[src/rtl/melody_pkg.sv]
// Shared types and constants for the melody scheduler and its score ROM.
package melody_pkg;

  localparam int NOTE_W      = 5;
  localparam int DUR_W       = 3;
  localparam int SCORE_DEPTH = 64;
  localparam int ADDR_W      = $clog2(SCORE_DEPTH);

  localparam logic [NOTE_W-1:0] REST     = '0;
  localparam logic [7:0]        END_MARK = 8'hFF;

  typedef enum logic [2:0] {
    IDLE,
    FETCH,
    PLAY,
    PAUSED,
    BEEP
  } melody_state_t;

  // Score word layout: note in the upper five bits, beats-minus-one below.
  function automatic logic [7:0] score_entry(input logic [NOTE_W-1:0] n,
                                             input logic [DUR_W-1:0]  d);
    return {n, d};
  endfunction

endpackage

[src/rtl/score_rom.sv]
// 64x8 synchronous score ROM: data appears one clock after addr.
module score_rom
  import melody_pkg::*;
(
  input  logic              sys_CLK,
  input  logic [ADDR_W-1:0] addr,
  output logic [7:0]        data
);

  function automatic logic [7:0] rom_word(input logic [ADDR_W-1:0] a);
    case (a)
      6'd0:    rom_word = score_entry(5'd3, 3'd1);
      6'd1:    rom_word = score_entry(5'd5, 3'd0);
      default: rom_word = END_MARK;
    endcase
  endfunction

  always_ff @(posedge sys_CLK) begin
    data <= rom_word(addr);
  end

endmodule

[src/rtl/melody_scheduler.sv]
// Walks the score ROM beat by beat, driving a tone generator, with pause,
// looping and a one-shot beep that preempts the song without losing its place.
module melody_scheduler
  import melody_pkg::*;
#(
  parameter int BEAT_DIV = 12_500_000,
  parameter int BEEP_CYC = 12_500_000
) (
  input  logic              sys_CLK,
  input  logic              rst_n,
  input  logic              start,
  input  logic              stop,
  input  logic              pause,
  input  logic              loop_en,
  input  logic              beep_req,
  input  logic [NOTE_W-1:0] beep_note,
  output logic [NOTE_W-1:0] note,
  output logic              audio_en,
  output logic [ADDR_W-1:0] pos,
  output logic              playing,
  output logic              beep_ack,
  output logic              done
);

  localparam int BEAT_W = (BEAT_DIV > 1) ? $clog2(BEAT_DIV) : 1;
  localparam int BEEP_W = (BEEP_CYC > 1) ? $clog2(BEEP_CYC) : 1;
  localparam logic [BEAT_W-1:0] BEAT_LAST = BEAT_W'(BEAT_DIV - 1);
  localparam logic [BEEP_W-1:0] BEEP_LAST = BEEP_W'(BEEP_CYC - 1);

  melody_state_t     state;
  melody_state_t     ret_state;
  logic              fetch_wait;
  logic [BEAT_W-1:0] beat_cnt;
  logic [BEEP_W-1:0] beep_cnt;
  logic [3:0]        remaining;
  logic [NOTE_W-1:0] song_note;
  logic [7:0]        rom_data;
  logic [NOTE_W-1:0] rom_note;
  logic [DUR_W-1:0]  rom_dur;
  logic              beat_tick;

  score_rom u_score_rom (
    .sys_CLK (sys_CLK),
    .addr    (pos),
    .data    (rom_data)
  );

  assign rom_note  = rom_data[7:3];
  assign rom_dur   = rom_data[2:0];
  assign beat_tick = (beat_cnt == BEAT_LAST);

  // Beep handshake: beep_req is a level sampled every cycle but only honoured
  // in IDLE or PLAY; acceptance is signalled by a single-cycle beep_ack in the
  // first BEEP cycle, and requests seen anywhere else are dropped silently.
  always_ff @(posedge sys_CLK or negedge rst_n) begin
    if (!rst_n) begin
      state      <= IDLE;
      ret_state  <= IDLE;
      fetch_wait <= 1'b0;
      beat_cnt   <= '0;
      beep_cnt   <= '0;
      remaining  <= '0;
      song_note  <= REST;
      pos        <= '0;
      note       <= REST;
      audio_en   <= 1'b0;
      playing    <= 1'b0;
      beep_ack   <= 1'b0;
      done       <= 1'b0;
    end else begin
      beep_ack <= 1'b0;
      done     <= 1'b0;
      if (stop) begin
        state      <= IDLE;
        fetch_wait <= 1'b0;
        beat_cnt   <= '0;
        beep_cnt   <= '0;
        remaining  <= '0;
        song_note  <= REST;
        pos        <= '0;
        note       <= REST;
        audio_en   <= 1'b0;
        playing    <= 1'b0;
      end else begin
        case (state)
          IDLE: begin
            if (start) begin
              state      <= FETCH;
              fetch_wait <= 1'b0;
              pos        <= '0;
              beat_cnt   <= '0;
              playing    <= 1'b1;
            end else if (beep_req) begin
              state     <= BEEP;
              ret_state <= IDLE;
              note      <= beep_note;
              audio_en  <= 1'b1;
              beep_ack  <= 1'b1;
              beep_cnt  <= '0;
            end
          end

          // First FETCH cycle addresses the ROM; the second sees its data.
          FETCH: begin
            if (!fetch_wait) begin
              fetch_wait <= 1'b1;
            end else begin
              fetch_wait <= 1'b0;
              if (rom_data == END_MARK) begin
                if (loop_en) begin
                  pos <= '0;
                end else begin
                  state     <= IDLE;
                  done      <= 1'b1;
                  pos       <= '0;
                  song_note <= REST;
                  note      <= REST;
                  audio_en  <= 1'b0;
                  playing   <= 1'b0;
                end
              end else begin
                state     <= PLAY;
                song_note <= rom_note;
                note      <= rom_note;
                audio_en  <= (rom_note != REST);
                remaining <= {1'b0, rom_dur} + 4'd1;
              end
            end
          end

          PLAY: begin
            if (beep_req) begin
              state     <= BEEP;
              ret_state <= PLAY;
              note      <= beep_note;
              audio_en  <= 1'b1;
              beep_ack  <= 1'b1;
              beep_cnt  <= '0;
            end else if (pause) begin
              state    <= PAUSED;
              audio_en <= 1'b0;
            end else if (beat_tick) begin
              beat_cnt <= '0;
              if (remaining == 4'd1) begin
                state      <= FETCH;
                fetch_wait <= 1'b0;
                pos        <= pos + 6'd1;
              end else begin
                remaining <= remaining - 4'd1;
              end
            end else begin
              beat_cnt <= beat_cnt + 1'b1;
            end
          end

          PAUSED: begin
            if (!pause) begin
              state    <= PLAY;
              audio_en <= (song_note != REST);
            end
          end

          // Song note, remaining beats and beat phase are untouched while beeping.
          BEEP: begin
            if (beep_cnt == BEEP_LAST) begin
              state    <= ret_state;
              note     <= (ret_state == PLAY) ? song_note : REST;
              audio_en <= (ret_state == PLAY) && (song_note != REST);
              playing  <= (ret_state == PLAY);
            end else begin
              beep_cnt <= beep_cnt + 1'b1;
            end
          end

          default: state <= IDLE;
        endcase
      end
    end
  end

endmodule

[config.mk]
export PLATFORM = ihp-sg13g2
export DESIGN_NAME = melody_scheduler
export DESIGN_NICKNAME = d
export VERILOG_FILES = /design/src/rtl/melody_pkg.sv /design/src/rtl/score_rom.sv /design/src/rtl/melody_scheduler.sv
export SDC_FILE = /design/constraint.sdc
export NUM_CORES = 1
export LEC_CHECK = 0
export ABC_AREA = 1
export BUFFER_PORTS_ARGS = -buffer_cell sg13g2_buf_4
export CAP_MARGIN = 20
export CORE_MARGIN = 20
export CORE_UTILIZATION = 55
export DETAILED_ROUTE_END_ITERATION = 7
export PLACE_DENSITY = 0.75
export REMOVE_ABC_BUFFERS = 1
export SKIP_CTS_REPAIR_TIMING = 1
export SYNTH_ARGS = -nofsm -noshare
export SYNTH_HDL_FRONTEND = slang
export SYNTH_HIERARCHICAL = 1
export SYNTH_SLANG_ARGS = --single-unit
[constraint.sdc]
create_clock -name sys_CLK -period 2.4 [get_ports sys_CLK]
set_input_delay 0.36 -clock sys_CLK [delete_from_list [all_inputs] [get_ports sys_CLK]]
set_output_delay 0.36 -clock sys_CLK [all_outputs]
set_load 0.005 [all_outputs]
Word level (Yosys, flattened, before mapping). Cells that the tools add are included.

Add/sub/neg operators: 5. Bitwise gates (word level): 1. Mux-type cells: 91. Equal/unequal tests: 34. Reduce and logical (&&, ||, !) cells: 26.

Operators with widths (count): two-way mux 24 bit (9); case mux 24 bit (3 select lines) (1); two-way mux 5 bit (10); adder 24 x 1 -> 24 bit (second input constant) (2); equality test 24 bit (second input constant) (2); two-way mux 6 bit (8); != test 3 bit (second input constant) (16); case mux 24 bit (2 select lines) (1); two-way mux 3 bit (15); two-way mux 1 bit (30); two-way mux 4 bit (7); case mux 5 bit (4 select lines) (1); case mux 6 bit (3 select lines) (1); case mux 8 bit (2 select lines) (1); AND reduction 8 bit (2); case mux 3 bit (5 select lines) (1); nonzero test 5 bit (3); AND reduction 7 bit (2); != test 4 bit (second input constant) (3); AND reduction 6 bit (2); nonzero test 4 bit (3); != test 5 bit (second input constant) (2); AND reduction 5 bit (2); equality test 3 x 2 -> 1 bit (second input constant) (3); other kinds (23) (30).

Word-level logic and storage cells: 171. Input port bits: 12. Register bits: 87. Output and inout bits: 15.

Depth between registers and ports, before layout. Gate-level depths: netlist (run 1).

Word-level depth: 7. Depth in mapped cells: 17. Mapped depth without buffers: 17.

Hierarchy. Netlist (run 1), hierarchy kept.

By module, submodules not included: melody_scheduler (times used 1, cells an instance 561, area an instance 7758.0 µm², sequential area each 3772.1 µm²); score_rom (times used 1, cells an instance 15, area an instance 244.9 µm², sequential area each 147.0 µm²).

Worst setup path before layout (run 1). Ideal clock, no wire load.

Kind: input port to flip-flop. From: input port stop. To: register beep_cnt[17]. Path slack: 0.737 ns. Data arrival time: 1.524 ns. Stages on the path: 11. Setup time: 0.139 ns. Path buffers: 3. Data required time: 2.261 ns. Path through: buf_1 -> inv_1 -> nand2_1 -> nand2_1 -> nand2_1 -> nor2b_1 -> buf_2 -> inv_1 -> nor2_1 -> buf_1 -> a221oi_1.

Word-level cells in the longest chain between the ends: 2. Elaborated cells between the ends (all ways): 5. Those cells by class: eq/ne (2); mux (1); reduce/logical (2).

Ends and longest elaborated chain: start, declared (RTL line melody_scheduler.sv:12) `input logic stop,`; != test 3 bit (no source line) / nonzero test 4 bit (equally long branches); AND reduction 3 bit (no source line); end signal, assigned (RTL line melody_scheduler.sv:171) `beep_cnt <= beep_cnt + 1'b1;`; end, declared (RTL line melody_scheduler.sv:34) `logic [BEEP_W-1:0] beep_cnt;`.

Parallel ways exist; a longest one is shown, timed or not. A chain may end at the register's enable or synchronous reset.

Worst setup path in the final report (run 1).
From: register beat_cnt[0]. To: register beat_cnt[20].

Word-level cells in the longest chain between the ends: 6. Elaborated cells between the ends (all ways): 7. Those cells by class: add/sub (1); eq/ne (1); mux (5).

Ends and longest elaborated chain: start, declared (RTL line melody_scheduler.sv:33) `logic [BEAT_W-1:0] beat_cnt;`; start signal, assigned (RTL line melody_scheduler.sv:152) `beat_cnt <= beat_cnt + 1'b1;`; adder 24 x 1 -> 24 bit / equality test 24 bit (equally long branches) (RTL line melody_scheduler.sv:152, melody_scheduler.sv:50); two-way mux 24 bit (*) (RTL line melody_scheduler.sv:142) `end else if (beat_tick) begin`; two-way mux 24 bit (*) (RTL line melody_scheduler.sv:139) `end else if (pause) begin`; two-way mux 24 bit (*) (RTL line melody_scheduler.sv:132) `if (beep_req) begin`; case mux 24 bit (2 select lines) (*) (RTL line melody_scheduler.sv:85) `case (state)`; two-way mux 24 bit (*) (RTL line melody_scheduler.sv:73) `if (stop) begin`.

Every way passes the cells marked *; elsewhere a longest branch is shown, timed or not. The select of a mux whose other input is x is not followed.

==> results.cfg, run 1 <==
[synthesis]
ys_ff_latch = 80
seq_area_frac_synth_pct = 49.0
synthTopCellsByArea = dfrbpq_1 (49%), nand2_1 (6.8%), inv_1 (6.7%)
synth_cells = 576
synth_comb_area_leader = simple AND/OR/NAND/NOR gates
synth_top_area_cell = dfrbpq_1
syn-cell-area_um2 = 8000
muxShareOfSynthArea_pct = 0
synth-main-ff-cell = dfrbpq_1
syn_avg_cell_area_um2 = 13.9
synthXorXnorAreaFrac_pct = 0.181
synth_compound_area_share_pct = 12.7
yosys_warnings = 4
yosys-top-cells-count = inv_1 (98), dfrbpq_1 (80), nand2_1 (75), nor2_1 (61), o21ai_1 (52)
synthSimpleGateAreaFrac_pct = 29.4
synth_most_common_cell = inv_1
synth_top_area_share_pct = 49.0
synth_cell_types = 28

[place]
hpwl_mm = 10.8
port_buffers = 26
gp_congestion = 0.479

[timing]
fin_setup_tns_ns = 0
rsz0062_at_grt = no
clock.fmax_ghz = 0.500
fin_crit_sh_pct = 83.3
setup_viol = 0
drv_fanout = 1
tightest_slew_ns = 0.366
period_needed_ns = 2.00
slew_violations = 0
finClkSkew_ns = 0.00668
slew_headroom_pct = 85.4
hold_viol_final = 0

[cts]
cts_tree = done
cts-root-buf = buf_4
cts_max_level = 4
cts_sinks = 80
clk_pin_slew_ns = 0.03
clock_latency_ns = 0.33
cts_inserted_buffers = 17
clock_path_buffers = 2

[layout]
nets = 650
post-route-util_pct = 63.3
antennaDiodeCount = 0
drive_gt1_share_pct = 11.3
synthToLayoutAreaGrowth_pct = 11.2

[detailed_routing]
drc_errors = 0
viasPerCell = 6.34
antenna_left = 0
drt_iter0_drc = 211
drtPass1Iterations = 4
drt-wirelength-per-cell_um = 21.7
vias = 4033
drt_wl_total_mm = 13.8

[floorplanning]
start_util_pct = 56.9
die_x_um = 161
core_area_um2 = 14100
fp.dieH_um = 161
io_pins = 27
dieArea_um2 = 25800
rows = 31
tapCellCount = 0

[critical_path]
critical_path_arrival_ns = 2.21
critPathCaptureType = flop
r2r_slack_ns = 0.40
crit_path_max_fanout = 4
critPathRequiredTime_ns = 2.61
start_kind = flop
crit_type = flop to flop

[global_route]
track_usage_pct = 7.56
grt_pass1_wl_mm = 23.3
grt_pass1_vias = 3976
overflow = 0
antenna_found_initial = 0
grt_max_degree = 17

[power_and_ir_drop]
power.static_leakage_nw = 365
pwr-share-seq_pct = 54.5
combPwrFrac_pct = 24.3
clock_power_share_pct = 21.2
swShare_pct = 27.1
p_per_area_nw_per_um2 = 446
intPower_mw = 2.89
switching_power_mw = 1.08
ir_drop_v = 0.00577

[status]
violations = fanout limit
status = complete, but fails checks

[job]
cap_violations = 0

[min_path]
hp-class = input port to asynchronous set/reset pin
## worst max-delay path: stages, from the launching register on
cell,delay (ns)
dfrbpq_1,0.22
nand2_2,0.08
nor3_2,0.14
nand4_1,0.19
nor3_2,0.13
nand4_1,0.20
nor3_2,0.16
nand4_1,0.30
nor2_2,0.16
nand3_1,0.14
nor2_2,0.07
nor2_1,0.05
nor2_2,0.05
## metrics by stage
step	hold slack, ns	cells	instance area (um^2)	power, mW	worst slack [ns]
after global routing	0.192	636	8900	4.17	0.163
after floorplan	0.275	566	7930	2.77	0.547
after global placement	0.282	619	8510	3.13	0.314
final	0.217	636	8900	3.97	0.401
after CTS	0.210	636	8900	3.99	0.420
after detailed placement	0.287	619	8510	3.14	0.268
## registers in the layout, summed over array words and instances, names as in the netlist
register,count
beep_cnt,24
fetch_wait,1
done,1
beat_cnt,24
pos,6
audio_en,1
u_score_rom/data,3
ret_state,1
playing,1
remaining,4
song_note,5
state,3
beep_ack,1
note,5
## worst paths after layout
| kind | start | endpoint | depth (start not counted) |
|---|---|---|---|
| setup / recovery | beat_cnt[0] | beat_cnt[20] | 12 |
| hold / removal | rst_n | beep_cnt[16] | 1 |
| setup reg to reg | beat_cnt[0] | beat_cnt[20] | 12 |
| hold reg to reg | note[0] | note[0] | 2 |
| max in group asynchronous | rst_n | audio_en | 4 |
| min in group sys_CLK | loop_en | done | 4 |
## final cells by class
type	count	area [um^2]
Sequential cell	80	3920
Multi-Input combinational cell	377	3390
Tie cell	4	29.0
Inverter	105	595
Timing Repair Buffer	53	577
Clock buffer	17	392
Fill cell	739	5160
## cell usage in the layout, fill, tap and decap left out, drive strengths merged, types with 4 or more instances in the layout
master	synthesis	final
inv	105	105
dfrbpq	80	80
nand2	78	78
nor2	71	71
buf	13	70
o21ai	52	52
nand3	42	42
nor3	38	38
a21oi	33	33
nand4	16	16
a22oi	10	10
nor4	10	10
nand2b	7	7
a21o	5	5
a221oi	5	5
tiehi	1	4
## cell families (layout without fill, tap and decap cells)
| group | count (synthesis) | after routing |
|---|---|---|
| flip-flops | 80 | 80 |
| AND/OR/NAND/NOR | 271 | 271 |
| other | 1 | 4 |
| XOR/XNOR | 1 | 1 |
| buffers and inverters | 118 | 175 |
| AO/OA/AOI/OAI | 105 | 105 |
## power by group through the flow
stage                     Clock, mW  Sequential, mW  Combinational, mW
after global placement            0            2.18              0.945
final                         0.841            2.17              0.967
after detailed placement          0            2.19              0.956
after floorplan                   0            2.16              0.617
after CTS                     0.859            2.17              0.963
after global routing          0.906            2.18               1.09
## layer usage
metal	up-vias	track usage [%]	routed length, um
Metal1	2094	-	-
Metal5	-	0	0
Metal3	98	11.4	5900
Metal4	0	0.141	579
Metal2	1841	19.8	7340
(Power assumes the default switching activity.)
==> inputs of run 2 (changes only) <==
==> constraint.sdc (replaced) <==
create_clock -name sys_CLK -period 2.05 [get_ports sys_CLK]
set_input_delay 0.3075 -clock sys_CLK [delete_from_list [all_inputs] [get_ports sys_CLK]]
set_output_delay 0.3075 -clock sys_CLK [all_outputs]
set_load 0.005 [all_outputs]
==> results.cfg, run 2 (same netlist as run 1, synthesis figures left out) <==
[layout]
nets = 660
multiInputGateArea_um2 = 3390
top_regs = beat_cnt (24), beep_cnt (24), pos (6)
synthToLayoutAreaGrowth_pct = 12.2
seq_area_um2 = 3920
final_common_cell = inv_1
nFillCells = 714
drive_gt1_share_pct = 11.3
final_cells = 646
final_cell_mix = inv_1 (98), dfrbpq_1 (80), nand2_1 (75), nor2_1 (61), o21ai_1 (52)
antennaDiodeCount = 0

[cts]
cts-root-buf = buf_4
clk_pin_slew_ns = 0.03
clock_latency_ns = 0.33
cts_tree = done
cts_sinks = 80
clock_path_buffers = 2
cts_max_level = 4
cts_inserted_buffers = 17

[timing]
finClkSkew_ns = 0.00917
slew_headroom_pct = 84.8
drv_fanout = 1
hold_viol_final = 0
clock.fmax_ghz = 0.524
setup_viol = 0
fin_crit_sh_pct = 93.0
fin_setup_tns_ns = 0
worst_slack_ns = 0.143
period_needed_ns = 1.91
slew_violations = 0
tightest_slew_ns = 0.381
rsz0062_at_grt = yes

[floorplanning]
rows = 31
dieArea_um2 = 25800
fp.dieH_um = 161
die_x_um = 161
core_area_um2 = 14100
start_util_pct = 56.9
tapCellCount = 0
io_pins = 27

[power_and_ir_drop]
power.static_leakage_nw = 364
swShare_pct = 27.0
clock_power_share_pct = 21.0
combPwrFrac_pct = 24.5
intPower_mw = 3.39
ir_drop_v = 0.0150
pwr-share-seq_pct = 54.5
p_per_area_nw_per_um2 = 518
switching_power_mw = 1.26

[place]
dp.cells = 624
gp_congestion = 0.477
port_buffers = 26
post-place-ws_ns = 0.110
hpwl_mm = 10.9

[status]
violations = fanout limit
status = complete, but fails checks

[detailed_routing]
vias = 4026
antenna_left = 0
drt_wl_total_mm = 14.0
wl_metal3_mm = 6.06
drtPass1Iterations = 4
route.metal4.wl_um = 542
drt-wirelength-per-cell_um = 21.7
drt_iter0_drc = 234
viasPerCell = 6.23
drc_errors = 0
wl_metal2_mm = 7.43

[global_route]
overflow = 0
grt_max_degree = 17
grt_pass1_vias = 3975
grt_pass1_wl_mm = 23.3
antenna_found_initial = 0
track_usage_pct = 7.57

[critical_path]
critical_path_arrival_ns = 2.11
critPathCaptureType = flop
start_kind = flop
critPathRequiredTime_ns = 2.26
crit_path_max_fanout = 4
crit_type = flop to flop

[job]
cap_violations = 0

[min_path]
hp-class = input port to asynchronous set/reset pin
run 2: critical path, cell delays in order, from the launching register on:
cell	delay, ns
dfrbpq_1	0.21
nand2_2	0.08
nor3_2	0.13
nand4_1	0.17
nor3_2	0.13
nand4_1	0.20
nor3_2	0.16
nand4_1	0.17
buf_4	0.12
nor2_2	0.09
nand3_1	0.14
nor2_2	0.07
nor2_1	0.05
nor2_2	0.05
run 2: path summary, 6_finish.rpt:
kind / start / end / slack, ns / cells past startpoint
worst min register to register: note[0] / note[0] / 0.29 / 2
worst max register to register: beat_cnt[0] / beat_cnt[20] / 0.14 / 13
max in group asynchronous: rst_n / beat_cnt[20] / 1.31 / 4
worst min-delay path: rst_n / beat_cnt[15] / 0.19 / 1
worst max-delay path: beat_cnt[0] / beat_cnt[20] / 0.14 / 13
min in group sys_CLK: loop_en / done / 0.20 / 4
run 2: layer usage:
metal,track usage [%],vias up,share of wire [%]
Metal1,-,2110,-
Metal2,19.3,1819,53
Metal3,11.8,97,43
Metal4,0.105,0,3.9
Metal5,0,-,0
run 2: metrics by stage:
step | cell area, um^2 | util, % | power, mW | hold WS [ns]
6_report | 8980 | 63.8 | 4.65 | 0.191
5_1_grt | 8980 | 63.8 | 4.89 | 0.169
4_1_cts | 8930 | 63.5 | 4.67 | 0.180
3_5_place_dp | 8540 | 60.7 | 3.69 | 0.285
3_3_place_gp | 8540 | 60.7 | 3.66 | 0.283
2_1_floorplan | 7930 | - | 3.25 | 0.275
run 2: area by class of cell:
cell class / count / area share [%]
clock buffers: 17 / 4.37
tie cells: 4 / 0.323
multi-input cells: 377 / 37.7
repair buffers: 63 / 7.32
inverters: 105 / 6.63
flip-flops and latches: 80 / 43.7
run 2: power by group through the flow:
stage	sequential [mW]	combinational [mW]	clock [mW]
6_report	2.53	1.14	0.977
5_1_grt	2.55	1.28	1.06
4_1_cts	2.54	1.14	0.998
3_5_place_dp	2.56	1.13	0
3_3_place_gp	2.55	1.11	0
2_1_floorplan	2.52	0.722	0
